**src/rtl/alu_pkg.sv**
```systemverilog
// Shared types for the integer issue stage and the ALU behind it.
package alu_pkg;

  localparam logic [6:0] OPC_OP     = 7'b0110011;
  localparam logic [6:0] OPC_OP_IMM = 7'b0010011;
  localparam logic [6:0] OPC_LUI    = 7'b0110111;
  localparam logic [6:0] OPC_AUIPC  = 7'b0010111;

  typedef enum logic [3:0] {
    ALU_ADD  = 4'b0000,
    ALU_SUB  = 4'b0001,
    ALU_SLL  = 4'b0010,
    ALU_SLT  = 4'b0100,
    ALU_SLTU = 4'b0110,
    ALU_XOR  = 4'b1000,
    ALU_SRL  = 4'b1010,
    ALU_SRA  = 4'b1011,
    ALU_OR   = 4'b1100,
    ALU_AND  = 4'b1110
  } alu_op_e;

  typedef struct packed {
    logic [31:0] a;
    logic [31:0] b;
    alu_op_e     op;
    logic [4:0]  rd;
    logic        wb_en;
    logic        illegal;
  } issue_pkt_t;

  // x0 reads as zero; otherwise the bypass beats the register file.
  function automatic logic [31:0] resolve_src(input logic [4:0]  addr,
                                              input logic [31:0] rf_data,
                                              input logic        fwd_valid,
                                              input logic [4:0]  fwd_rd,
                                              input logic [31:0] fwd_data);
    if (addr == 5'd0)                        return 32'd0;
    else if (fwd_valid && (fwd_rd == addr))  return fwd_data;
    else                                     return rf_data;
  endfunction

endpackage

```
**src/rtl/issue_decode.sv**
```systemverilog
// Combinational decode: raw instruction fields plus bypass -> issue packet.
module issue_decode
  import alu_pkg::*;
(
  input  logic [6:0]  i_opcode,
  input  logic [2:0]  i_funct3,
  input  logic        i_funct7_5,
  input  logic [4:0]  i_rs1_addr,
  input  logic [4:0]  i_rs2_addr,
  input  logic [4:0]  i_rd,
  input  logic [31:0] i_rs1_data,
  input  logic [31:0] i_rs2_data,
  input  logic [31:0] i_imm,
  input  logic [31:0] i_pc,
  input  logic        i_fwd_valid,
  input  logic [4:0]  i_fwd_rd,
  input  logic [31:0] i_fwd_data,
  output issue_pkt_t  o_pkt
);

  logic [31:0] w_rs1;
  logic [31:0] w_rs2;
  logic        w_is_op;
  logic        w_is_arith;
  alu_op_e     w_alu_op;

  assign w_rs1      = resolve_src(i_rs1_addr, i_rs1_data, i_fwd_valid, i_fwd_rd, i_fwd_data);
  assign w_rs2      = resolve_src(i_rs2_addr, i_rs2_data, i_fwd_valid, i_fwd_rd, i_fwd_data);
  assign w_is_op    = (i_opcode == OPC_OP);
  assign w_is_arith = w_is_op || (i_opcode == OPC_OP_IMM);

  // funct3 -> ALU op; SUB only exists for register-register, SRA for both
  always_comb begin
    w_alu_op = ALU_ADD;
    case (i_funct3)
      3'b000:  w_alu_op = (w_is_op && i_funct7_5) ? ALU_SUB : ALU_ADD;
      3'b001:  w_alu_op = ALU_SLL;
      3'b010:  w_alu_op = ALU_SLT;
      3'b011:  w_alu_op = ALU_SLTU;
      3'b100:  w_alu_op = ALU_XOR;
      3'b101:  w_alu_op = i_funct7_5 ? ALU_SRA : ALU_SRL;
      3'b110:  w_alu_op = ALU_OR;
      default: w_alu_op = ALU_AND;
    endcase
  end

  // operand source selection by opcode; unknown opcodes become a zeroed, illegal ADD
  always_comb begin
    o_pkt    = '0;
    o_pkt.op = ALU_ADD;
    o_pkt.rd = i_rd;
    case (i_opcode)
      OPC_OP:     begin o_pkt.a = w_rs1; o_pkt.b = w_rs2; end
      OPC_OP_IMM: begin o_pkt.a = w_rs1; o_pkt.b = i_imm; end
      OPC_LUI:    begin o_pkt.b = i_imm; end
      OPC_AUIPC:  begin o_pkt.a = i_pc;  o_pkt.b = i_imm; end
      default:    o_pkt.illegal = 1'b1;
    endcase
    if (w_is_arith) o_pkt.op = w_alu_op;
    o_pkt.wb_en = !o_pkt.illegal && (i_rd != 5'd0);
  end

endmodule

```
**src/rtl/alu_issue_stage.sv**
```systemverilog
// Registered issue stage in front of the ALU: output register plus one skid
// entry so in_ready comes straight from a flop.
module alu_issue_stage
  import alu_pkg::*;
#(
  parameter int XLEN = 32
) (
  input  logic            clk,
  input  logic            rst_n,
  input  logic            flush,
  input  logic            in_valid,
  output logic            in_ready,
  input  logic [6:0]      in_opcode,
  input  logic [2:0]      in_funct3,
  input  logic            in_funct7_5,
  input  logic [4:0]      in_rs1_addr,
  input  logic [4:0]      in_rs2_addr,
  input  logic [4:0]      in_rd,
  input  logic [XLEN-1:0] in_rs1_data,
  input  logic [XLEN-1:0] in_rs2_data,
  input  logic [XLEN-1:0] in_imm,
  input  logic [XLEN-1:0] in_pc,
  input  logic            fwd_valid,
  input  logic [4:0]      fwd_rd,
  input  logic [XLEN-1:0] fwd_data,
  output logic            out_valid,
  input  logic            out_ready,
  output logic [XLEN-1:0] operand_a,
  output logic [XLEN-1:0] operand_b,
  output logic [3:0]      alu_op,
  output logic [4:0]      out_rd,
  output logic            out_wb_en,
  output logic            out_illegal
);

  issue_pkt_t w_pkt;
  issue_pkt_t r_out;
  issue_pkt_t r_skid;
  logic       r_out_valid;
  logic       r_skid_valid;
  logic       w_accept;
  logic       w_out_load;

  issue_decode u_dec (
    .i_opcode    (in_opcode),
    .i_funct3    (in_funct3),
    .i_funct7_5  (in_funct7_5),
    .i_rs1_addr  (in_rs1_addr),
    .i_rs2_addr  (in_rs2_addr),
    .i_rd        (in_rd),
    .i_rs1_data  (in_rs1_data),
    .i_rs2_data  (in_rs2_data),
    .i_imm       (in_imm),
    .i_pc        (in_pc),
    .i_fwd_valid (fwd_valid),
    .i_fwd_rd    (fwd_rd),
    .i_fwd_data  (fwd_data),
    .o_pkt       (w_pkt)
  );

  assign in_ready   = !r_skid_valid && rst_n;
  assign w_accept   = in_valid && in_ready && !flush;
  assign w_out_load = !r_out_valid || out_ready;

  // output/skid pair; the skid always drains first so FIFO order holds
  always_ff @(posedge clk) begin
    if (!rst_n) begin
      r_out        <= '0;
      r_skid       <= '0;
      r_out_valid  <= 1'b0;
      r_skid_valid <= 1'b0;
    end else if (flush) begin
      r_out_valid  <= 1'b0;
      r_skid_valid <= 1'b0;
    end else if (w_out_load) begin
      if (r_skid_valid) begin
        r_out        <= r_skid;
        r_out_valid  <= 1'b1;
        r_skid_valid <= 1'b0;
      end else if (w_accept) begin
        r_out       <= w_pkt;
        r_out_valid <= 1'b1;
      end else begin
        r_out_valid <= 1'b0;
      end
    end else if (w_accept) begin
      r_skid       <= w_pkt;
      r_skid_valid <= 1'b1;
    end
  end

  assign out_valid   = r_out_valid;
  assign operand_a   = r_out.a;
  assign operand_b   = r_out.b;
  assign alu_op      = r_out.op;
  assign out_rd      = r_out.rd;
  assign out_wb_en   = r_out.wb_en;
  assign out_illegal = r_out.illegal;

endmodule
```
**config.mk**
```make
export PLATFORM = asap7
export DESIGN_NAME = alu_issue_stage
export DESIGN_NICKNAME = d
export VERILOG_FILES = /design/src/rtl/alu_pkg.sv /design/src/rtl/issue_decode.sv /design/src/rtl/alu_issue_stage.sv
export SDC_FILE = /design/constraint.sdc
export NUM_CORES = 1
export LEC_CHECK = 0
export BUFFER_PORTS_ARGS = -buffer_cell BUFx4_ASAP7_75t_R
export CAP_MARGIN = 20
export CORE_MARGIN = 1
export CORE_UTILIZATION = 40
export CORNER = TC
export CTS_BUF_LIST = BUFx4_ASAP7_75t_R BUFx8_ASAP7_75t_R
export CTS_CLUSTER_DIAMETER = 30
export DETAILED_ROUTE_END_ITERATION = 8
export GPL_ROUTABILITY_DRIVEN = 0
export PLACE_DENSITY = 0.74
export SLEW_MARGIN = 30
export SYNTH_ARGS = -nofsm -noshare
export SYNTH_HDL_FRONTEND = slang
export SYNTH_SLANG_ARGS = --single-unit
export TNS_END_PERCENT = 20
```
**constraint.sdc**
```tcl
# times in ps, capacitances in fF
create_clock -name clk -period 290 [get_ports clk]
set_clock_uncertainty 20 [all_clocks]
set_input_delay 14.5 -clock clk [delete_from_list [all_inputs] [get_ports clk]]
set_output_delay 14.5 -clock clk [all_outputs]
set_load 0.5 [all_outputs]
```
==> out/results.ini, run 1 <==
[outcome]
status = finished, violations left
violations = negative setup slack

[timing]
setup_slack_ps = -2.68
slew_headroom_pct = 49.6
fin_setup_tns_ps = -2.68
finalHoldViolCount = 0
period_share_pct = 101
max_freq_mhz = 3420
rsz0062_at_grt = yes
setup_viol = 1
worst_slew_pin_slew_ps = 161
finalMaxSlewViolations = 0
min_period_ps = 293

[setup_path]
path_cells = INVx2, AOI21x1, OR3x2, BUFx10, OR3x1, OA211x2
crit_path_end_kind = flip-flop
max_stage_delay_ps = 73
crit-reg2reg-launch = r_skid_valid
cp-start-kind = flip-flop
critPathKind = reg -> reg
crit_family = simple AND/OR/NAND/NOR gates
cpMaxStageDelayCell = DFFHQNx2
crit_required_ps = 343
path_max_fanout = 35
r2r_end = alu_op[1]
critPathBufInv = 2
crit_arrival_ps = 346
rrSetupSlack_ps = -3
rr_worst_depth = 6

[global_routing]
overflow = 0
grt_use_total_pct = 12.2
grt_pass1_wl_um = 6240
grt_max_degree = 121
first_global_vias = 11800

[worst_hold_path]
hold_class = in -> reg
hold_depth = 5
min_from = fwd_data[30]
hold_end = r_skid[41]

[yosys]
netlist_top_cells_count = 152 x DFFHQNx1, 147 x OA211x2, 138 x AO21x1, 115 x INVx1, 105 x AND3x1
netlist.area_leader.share_pct = 34.2
yosysMostFrequentCell = DFFHQNx1
synth_flop_cell = DFFHQNx1
ys_warn_count = 1
netlist_area_um2 = 130
ys_seq_area_share_pct = 34.2
avgSynthCellArea_um2 = 0.121
yosys-top-cells-area = DFFHQNx1 34%, OA211x2 13%, AO21x1 9.3%
ys_async_sr_fraction_pct = 0
synth-seq-cells = 152
synth_cells = 1070
yosys.area.top_type = DFFHQNx1
synth_cell_type_count = 32
syn_nets = 1267

[clock_network]
path_clk_slew_ps = 25
cts.sinks = 152
cts_root_buffer = BUFx4
clock_path_buffers = 2
cts_buffers = 17
cts_tree = built
clkLatencyLatePin_ps = 81
htreeDepth = 4

[floorplanning]
initial_core_util_pct = 40.5
ios = 274
die-area_um2 = 400
die_y_um = 20.0
row_count = 66
core_um2 = 320
die_x_um = 20.0

[drt]
drtPass1Iterations = 5
ant_nets = 0
vias = 12900
wl_per_cell_um = 2.41
dr.first_iter.drc_count = 473
viasPerCell = 7.51
drc = 0
wl_um = 4160

[placement]
dp_worst_setup_slack_ps = -2.03
place_area_um2 = 158
hpwlAfterDp_um = 2850
numPortBuffers = 273

[cells_and_area]
area_delta_synth_final_pct = 43.2
final_core_util_pct = 58.0
nets = 1773
fillers = 1526
diodes = 0
drive_gt1_share_pct = 54.3
fin_area_um2 = 186

[power]
powerDensity_mw_per_mm2 = 7930
peakVddDrop_uv = 3970
cellLeakagePower_nw = 199

[job]
drv_cap = 0

## logic make-up (layout without fill, tap and decap cells)
group / Yosys count / after routing / share of synthesized area, %
AOI/OAI and AO/OA: 419 / 419 / 35.6
and+or+nand+nor: 261 / 261 / 18.0
buffers and inverters: 228 / 747 / 11.0
DFF: 152 / 152 / 34.2
xor gates and xnor gates: 10 / 10 / 1.28
## report_power, final
part	total, mW	leakage, nW	switching (mW)	internal, mW
logic	0.293	159	0.113	0.180
registers	0.644	33.5	0.00852	0.635
clock network	0.537	6.40	0.304	0.232
total	1.47	199	0.426	1.05
## timing repair
action / 4_1_cts / 5_1_grt
gates cloned: 0 / 3
pin swaps: 0 / 4
hold buffers: 271 / 5
hold endpoints to repair: 151 / 8
setup endpoints to repair: 1 / 115
setup buffers: 0 / 2
gates resized for setup: 5 / 11
## state kept, by name, summed over array words and instances, names as in the netlist
signal / flops
operand_b: 32
r_skid_valid: 1
alu_op: 4
out_wb_en: 1
r_skid: 75
out_illegal: 1
out_valid: 1
out_rd: 5
operand_a: 32
## through the flow
stage	power, mW	hold WS, ps	instances
after global routing	1.50	0.0545	1721
after detailed placement	0.902	31.0	1408
after floorplan	0.782	4.08	1070
after CTS	1.47	0.0330	1711
final	1.47	3.21	1721
after global placement	0.901	31.4	1408
## cell usage in the layout, fill, tap and decap left out, types with 5 or more instances in the layout
master,count
AOI21x1,34
NOR2x1,12
BUFx3,20
AND3x1,104
AO32x2,28
XNOR2x2,6
BUFx6f,18
INVx1,115
AO21x1,138
AO32x1,36
AND2x2,35
OA211x2,147
OR4x1,5
AO221x1,32
DFFHQNx1,151
BUFx2,276
NAND2x1,86
BUFx10,5
BUFx4,274
BUFx8,16
## final cells by class
cell class	count	area (um^2)	area share (%)
multi-input cells	690	71.5	38.5
well taps	132	3.85	2.07
clock buffers	17	2.90	1.56
flip-flops and latches	152	44.3	23.9
inverters	116	5.09	2.74
clock inverters	15	3.09	1.66
repair buffers	599	55.0	29.6
## worst max-delay path by stage
stage,cells past startpoint,startpoint,endpoint,slack [ps]
floorplan,7,r_skid_valid,operand_a[10],9
global placement,8,fwd_rd[2],operand_b[26],-0.1
detailed placement,8,fwd_rd[2],operand_b[26],-2
CTS,6,r_skid_valid,operand_b[29],0.4
global route,6,r_skid_valid,alu_op[1],-8
finish,6,r_skid_valid,alu_op[1],-3
## worst register-to-register path: stages, from the launching register on
cell and delay (ps):
DFFHQNx2 73, INVx2 19, AOI21x1 19, OR3x2 48, BUFx10 33, OR3x1 38
OA211x2 35
## layer usage
metal  wire [um]  global-route usage (%)  vias to the layer above
M1             -                       -                     4893
M2          1420                    26.7                     6710
M3          1990                    24.4                     1138
M4           541                    4.18                      184
M5           203                    4.18                        0
M6             0                       0                        0
M7             0                       0                        -
Note: power is estimated with default switching activity, not from simulation.
==> run 2, diff against run 1 <==
Clock period 290 ps to 270 ps, I/O delays scaled along.
==> run 2 against run 1 <==
The flow still finishes with violations (negative setup slack). Combinational power up 11%. Final area up 1.9%. Clock power up 3%. Core utilization up 1.1 points. Hold slack better by 0.70 ps. Total power up 6.7%. Largest power group unchanged.
==> out/results.ini, run 2 (synthesis results as in run 1) <==
[timing]
rsz0062_at_grt = yes
whs_ps = 3.92  ; +0.702 ps
worst_slew_pin_slew_ps = 108  ; -52.8 ps
slew_headroom_pct = 66.1  ; +17 points
finalHoldViolCount = 0  ; unchanged
setup_viol = 105  ; +104
finalMaxSlewViolations = 0  ; unchanged
max_freq_mhz = 3530  ; +3.4%
setup_slack_ps = -13.2  ; -10.5 ps
period_share_pct = 105  ; +4.0 points
min_period_ps = 283  ; -9.52 ps

[drt]
wl_per_cell_um = 2.48  ; +2.9%
drtPass1Iterations = 4  ; -1
viasPerCell = 7.53  ; +0.26%
dr.first_iter.drc_count = 430  ; -9.1%
ant_nets = 0  ; unchanged
wl_um = 4340  ; +4.5%
vias = 13200  ; +1.9%
drc = 0  ; unchanged

[setup_path]
cp-start-kind = flip-flop
critPathBufInv = 2  ; unchanged
worstSetupPathDepth = 7  ; +1
path_cells = NOR2x1, BUFx3, NOR3x2, NAND2x2, BUFx6f, AO21x1, OA211x2
crit_path_end_kind = flip-flop
critPathKind = reg -> reg
crit_arrival_ps = 336  ; -10 ps
max_stage_delay_ps = 58  ; -15 ps
crit_family = simple AND/OR/NAND/NOR gates
path_max_fanout = 17  ; -51%
rr_worst_depth = 7  ; +1
crit_required_ps = 323  ; -20 ps
cpMaxStageDelayCell = DFFHQNx1

[clock_network]
cts_root_buffer = BUFx4
cts_buffers = 17  ; unchanged
htreeDepth = 4  ; unchanged
cts_tree = built
cts.sinks = 152  ; unchanged
path_clk_slew_ps = 25  ; about the same
clock_path_buffers = 2  ; unchanged
clkLatencyLatePin_ps = 80  ; about the same

[cells_and_area]
top_register = r_skid
drive_gt1_share_pct = 55.2  ; +0.85 points
fin_area_um2 = 189  ; +1.9%
multi_input_area_um2 = 71.5  ; about the same
seq_area_um2 = 44.3  ; unchanged
nets = 1801  ; +1.6%
diodes = 0  ; unchanged
area_delta_synth_final_pct = 45.9
largest_reg_flops = 75  ; unchanged
layout_common_cells = 274 x BUFx4, 274 x BUFx2, 151 x DFFHQNx1
fillers = 1541  ; +0.98%

[floorplanning]
die-area_um2 = 400  ; unchanged
die_y_um = 20.0  ; unchanged
core_um2 = 320  ; unchanged
initial_core_util_pct = 40.5  ; unchanged
die_x_um = 20.0  ; unchanged
row_count = 66  ; unchanged
ios = 274  ; unchanged

[power]
p_clk_share_pct = 35.3  ; -1.1 points
p_int_mw = 1.13  ; +7.6%
cellLeakagePower_nw = 208  ; +4.9%
fin_total_pwr_mw = 1.57  ; +6.7%
power.switching_mw = 0.445  ; +4.4%
switching_share_pct = 28.3  ; -0.62 points
power_frac_seq_pct = 44.0  ; +0.3 points
powerDensity_mw_per_mm2 = 8300  ; +4.7%
combPwrFrac_pct = 20.7  ; +0.8 points
peakVddDrop_uv = 3620  ; -8.7%

[global_routing]
grt_max_degree = 90  ; -26%
first_global_vias = 11900  ; +0.83%
grt_pass1_wl_um = 6490  ; +4.1%
overflow = 0  ; unchanged
grt_use_total_pct = 12.8  ; +0.62 points

[placement]
hpwlAfterDp_um = 2980  ; +4.8%
place_area_um2 = 160  ; +1.1%
numPortBuffers = 273  ; unchanged
dp_worst_setup_slack_ps = -13.0  ; -10.9 ps

[job]
drv_cap = 0  ; unchanged

[worst_hold_path]
hold_class = in -> reg
hold_depth = 5  ; unchanged

[outcome]
status = finished, violations left
violations = negative setup slack

## run 2: changes by cell type in the layout (fill, tap and decap cells not counted), moves of 4 or more
cell / before / now
BUFx3: 20 / 32
BUFx6f: 18 / 31
BUFx10: 5 / 1
BUFx12f: 2 / 11
## run 2: area by class of cell
class                      count  area share, %
tap                          132           2.03
sequential                   152           23.4
timing repair buffer         627           31.2
clock buffer                  17           1.53
inverter                     116           2.69
clock inverter                15           1.32
multi-input combinational    690           37.8
## run 2: final timing paths
check	startpoint	to	slack, ps
max	out_valid	operand_a[12]	-13
min	fwd_data[22]	r_skid[33]	4
max reg2reg	out_valid	operand_a[12]	-13
min reg2reg	r_skid[9]	r_skid[9]	47
## run 2: worst reg2reg max path: stages, from the launching register on
cell      delay, ps
DFFHQNx1         58
NOR2x1           20
BUFx3            27
NOR3x2           36
NAND2x2          22
BUFx6f           28
AO21x1           34
OA211x2          32
## run 2: timing repair
item,in CTS,in global routing
resized for setup,37,9
setup endpoints to repair,75,144
gates cloned,9,1
pin swaps,5,15
setup buffers,6,3
endpoints found under the hold margin,151,3
hold buffers,270,3
## run 2: per-layer routing
layer | vias to the layer above | wire [um] | GRT usage (%)
M6 | 0 | 0 | 0
M4 | 203 | 632 | 4.77
M5 | 2 | 231 | 4.50
M2 | 6754 | 1410 | 27.6
M1 | 4949 | - | -
M7 | - | 0 | 0
M3 | 1262 | 2070 | 25.7
## run 2: power groups by stage
stage	Sequential (mW)	Combinational, mW	Clock [mW]
global route	0.692	0.337	0.575
finish	0.692	0.326	0.554
floorplan	0.718	0.123	0
CTS	0.693	0.320	0.554
detailed placement	0.719	0.254	0
global placement	0.719	0.253	0
## run 2: metrics by stage
step / utilization (%) / setup TNS (ps) / instances
after detailed placement: 49.8 / -974 / 1425
final: 59.1 / -631 / 1749
after global routing: 59.1 / -1533 / 1749
after floorplan: - / -725 / 1070
after CTS: 58.8 / -128 / 1742
after global placement: 49.8 / -833 / 1425
==> run 3, diff against run 2 <==
Clock period 270 ps to 333 ps, I/O delays scaled along.
==> run 3 against run 2 <==
The run now ends clean. Maximum frequency shrank 14%. Sequential power decreased by 19%. Total power down 19%. Hold slack better by 0.45 ps. Clock-buffer cell count increased by 1. Routed wire length is 6.9% lower. Critical path depth unchanged.
==> out/results.ini, run 3 (synthesis results as in run 1) <==
[floorplanning]
initial_core_util_pct = 40.5  ; unchanged
die_y_um = 20.0  ; unchanged
core_um2 = 320  ; unchanged
ios = 274  ; unchanged
row_count = 66  ; unchanged
die_x_um = 20.0  ; unchanged
die-area_um2 = 400  ; unchanged

[clock_network]
path_clk_slew_ps = 20  ; -4 ps
clkLatencyLatePin_ps = 82  ; +2 ps
htreeDepth = 4  ; unchanged
cts_tree = built
cts_buffers = 17  ; unchanged
cts.sinks = 152  ; unchanged
clock_path_buffers = 2  ; unchanged
cts_root_buffer = BUFx4

[drt]
wl_per_cell_um = 2.35  ; -5.2%
drtPass1Iterations = 5  ; +1
viasPerCell = 7.43  ; -1.3%
ant_nets = 0  ; unchanged
wl_um = 4040  ; -6.9%
drc = 0  ; unchanged
dr.first_iter.drc_count = 444  ; +3.3%
vias = 12800  ; -3.1%

[setup_path]
cpMaxStageDelayCell = DFFHQNx1
path_max_fanout = 64  ; +47
crit_arrival_ps = 386  ; +50 ps
crit_required_ps = 388  ; +65 ps
crit_path_end_kind = flip-flop
path_cells = NOR2x1, AND3x1, NAND3x1, BUFx24, AO21x1, OA211x2, BUFx2
critPathKind = reg -> reg
cp-start-kind = flip-flop
rr_worst_depth = 7  ; unchanged
rrSetupSlack_ps = 2  ; +15 ps
max_stage_delay_ps = 58  ; about the same

[power]
switching_share_pct = 28.1  ; -0.22 points
cellLeakagePower_nw = 193  ; -7.5%
fin_total_pwr_mw = 1.27  ; -19%
powerDensity_mw_per_mm2 = 6930  ; -17%
p_clk_share_pct = 36.2  ; +0.9 points
p_int_mw = 0.912  ; -19%
power_frac_seq_pct = 44.2  ; +0.2 points
power.switching_mw = 0.356  ; -20%
peakVddDrop_uv = 3440  ; -5.1%
combPwrFrac_pct = 19.6  ; -1.1 points

[cells_and_area]
diodes = 0  ; unchanged
drive_gt1_share_pct = 53.9  ; -1.2 points
top_register = r_skid
layout_commonest_cell = BUFx2
largest_reg_flops = 75  ; unchanged
final_cells = 1717  ; -1.8%
area_delta_synth_final_pct = 41.1
final_core_util_pct = 57.1  ; -2.0 points
fillers = 1634  ; +6.0%
layout_common_cells = 294 x BUFx2, 275 x BUFx4, 151 x DFFHQNx1
nets = 1769  ; -1.8%

[placement]
numPortBuffers = 273  ; unchanged
hpwlAfterDp_um = 2760  ; -7.5%
dp_worst_setup_slack_ps = 32.5  ; +45.4 ps
dp_cells = 1390  ; -2.5%

[timing]
setup_slack_ps = 1.92  ; +15.1 ps
finalMaxSlewViolations = 0  ; unchanged
slew_headroom_pct = 51.0  ; -15 points
worst_slew_pin_slew_ps = 157  ; +48.4 ps
min_period_ps = 331  ; +47.9 ps
max_freq_mhz = 3020  ; -14%
rsz0062_at_grt = yes
period_share_pct = 99.4  ; -5.5 points
fin_setup_tns_ps = 0  ; +631 ps
finalHoldViolCount = 0  ; unchanged
setup_viol = 0  ; -100%

[global_routing]
overflow = 0  ; unchanged
first_global_vias = 11700  ; -1.5%
grt_max_degree = 87  ; -3.3%
grt_use_total_pct = 12.0  ; -0.83 points
grt_pass1_wl_um = 6140  ; -5.4%

[worst_hold_path]
hold_class = in -> reg
hold_depth = 4  ; -1

[outcome]
status = finished, final reports clean

[job]
drv_cap = 0  ; unchanged

-- run 3: what timing repair did --
| item | 4_1_cts | 5_1_grt |
|---|---|---|
| hold buffers | 287 | 7 |
| endpoints found under the hold margin | 150 | 4 |
| pin swaps | 0 | 1 |
| setup endpoints to repair | 1 | 15 |
| resized for setup | 2 | 2 |
| setup buffers | 0 | 1 |
-- run 3: critical path, delay by kind of cell (launching register included) --
family / cells / cell delay (ps)
AOI/OAI and AO/OA: 2 / 70
buffers and inverters: 2 / 61
DFF: 1 / 58
and+or+nand+nor: 3 / 77
-- run 3: cell type report --
| class | count | area (um^2) | area share [%] |
|---|---|---|---|
| Timing Repair Buffer | 595 | 53.0 | 28.9 |
| Multi-Input combinational cell | 690 | 71.1 | 38.9 |
| Inverter | 116 | 5.09 | 2.78 |
| Tap cell | 132 | 3.85 | 2.10 |
| Sequential cell | 152 | 44.3 | 24.2 |
| Clock inverter | 14 | 2.61 | 1.43 |
| Clock buffer | 18 | 3.08 | 1.68 |
-- run 3: power groups by stage --
stage	Clock (mW)	Combinational, mW	Sequential [mW]
after floorplan	0	0.0992	0.582
after global placement	0	0.198	0.583
after detailed placement	0	0.198	0.583
after CTS	0.460	0.246	0.561
after global routing	0.474	0.258	0.561
final	0.459	0.248	0.561
-- run 3: final timing paths --
path                   endpoint      startpoint
setup / recovery     r_skid[44]       out_valid
hold / removal       r_skid[14]  in_rs2_data[3]
setup reg to reg     r_skid[44]       out_valid
hold reg to reg   operand_b[12]   operand_b[12]
-- run 3: per-stage QoR --
step / area, um^2 / hold slack (ps)
finish: 183 / 4.37
global route: 183 / 0.817
CTS: 182 / -19.6
detailed placement: 156 / 33.6
global placement: 156 / 32.7
floorplan: 130 / 6.23
-- run 3: metal layers --
| metal | share of wire (%) | GRT usage [%] | vias up | routed length (um) |
|---|---|---|---|---|
| M1 | - | - | 4886 | - |
| M2 | 35 | 27.0 | 6588 | 1410 |
| M3 | 47 | 23.7 | 1105 | 1920 |
| M4 | 13 | 4.25 | 183 | 540 |
| M5 | 4.4 | 3.53 | 0 | 176 |
| M6 | 0 | 0 | 0 | 0 |
| M7 | 0 | 0 | - | 0 |
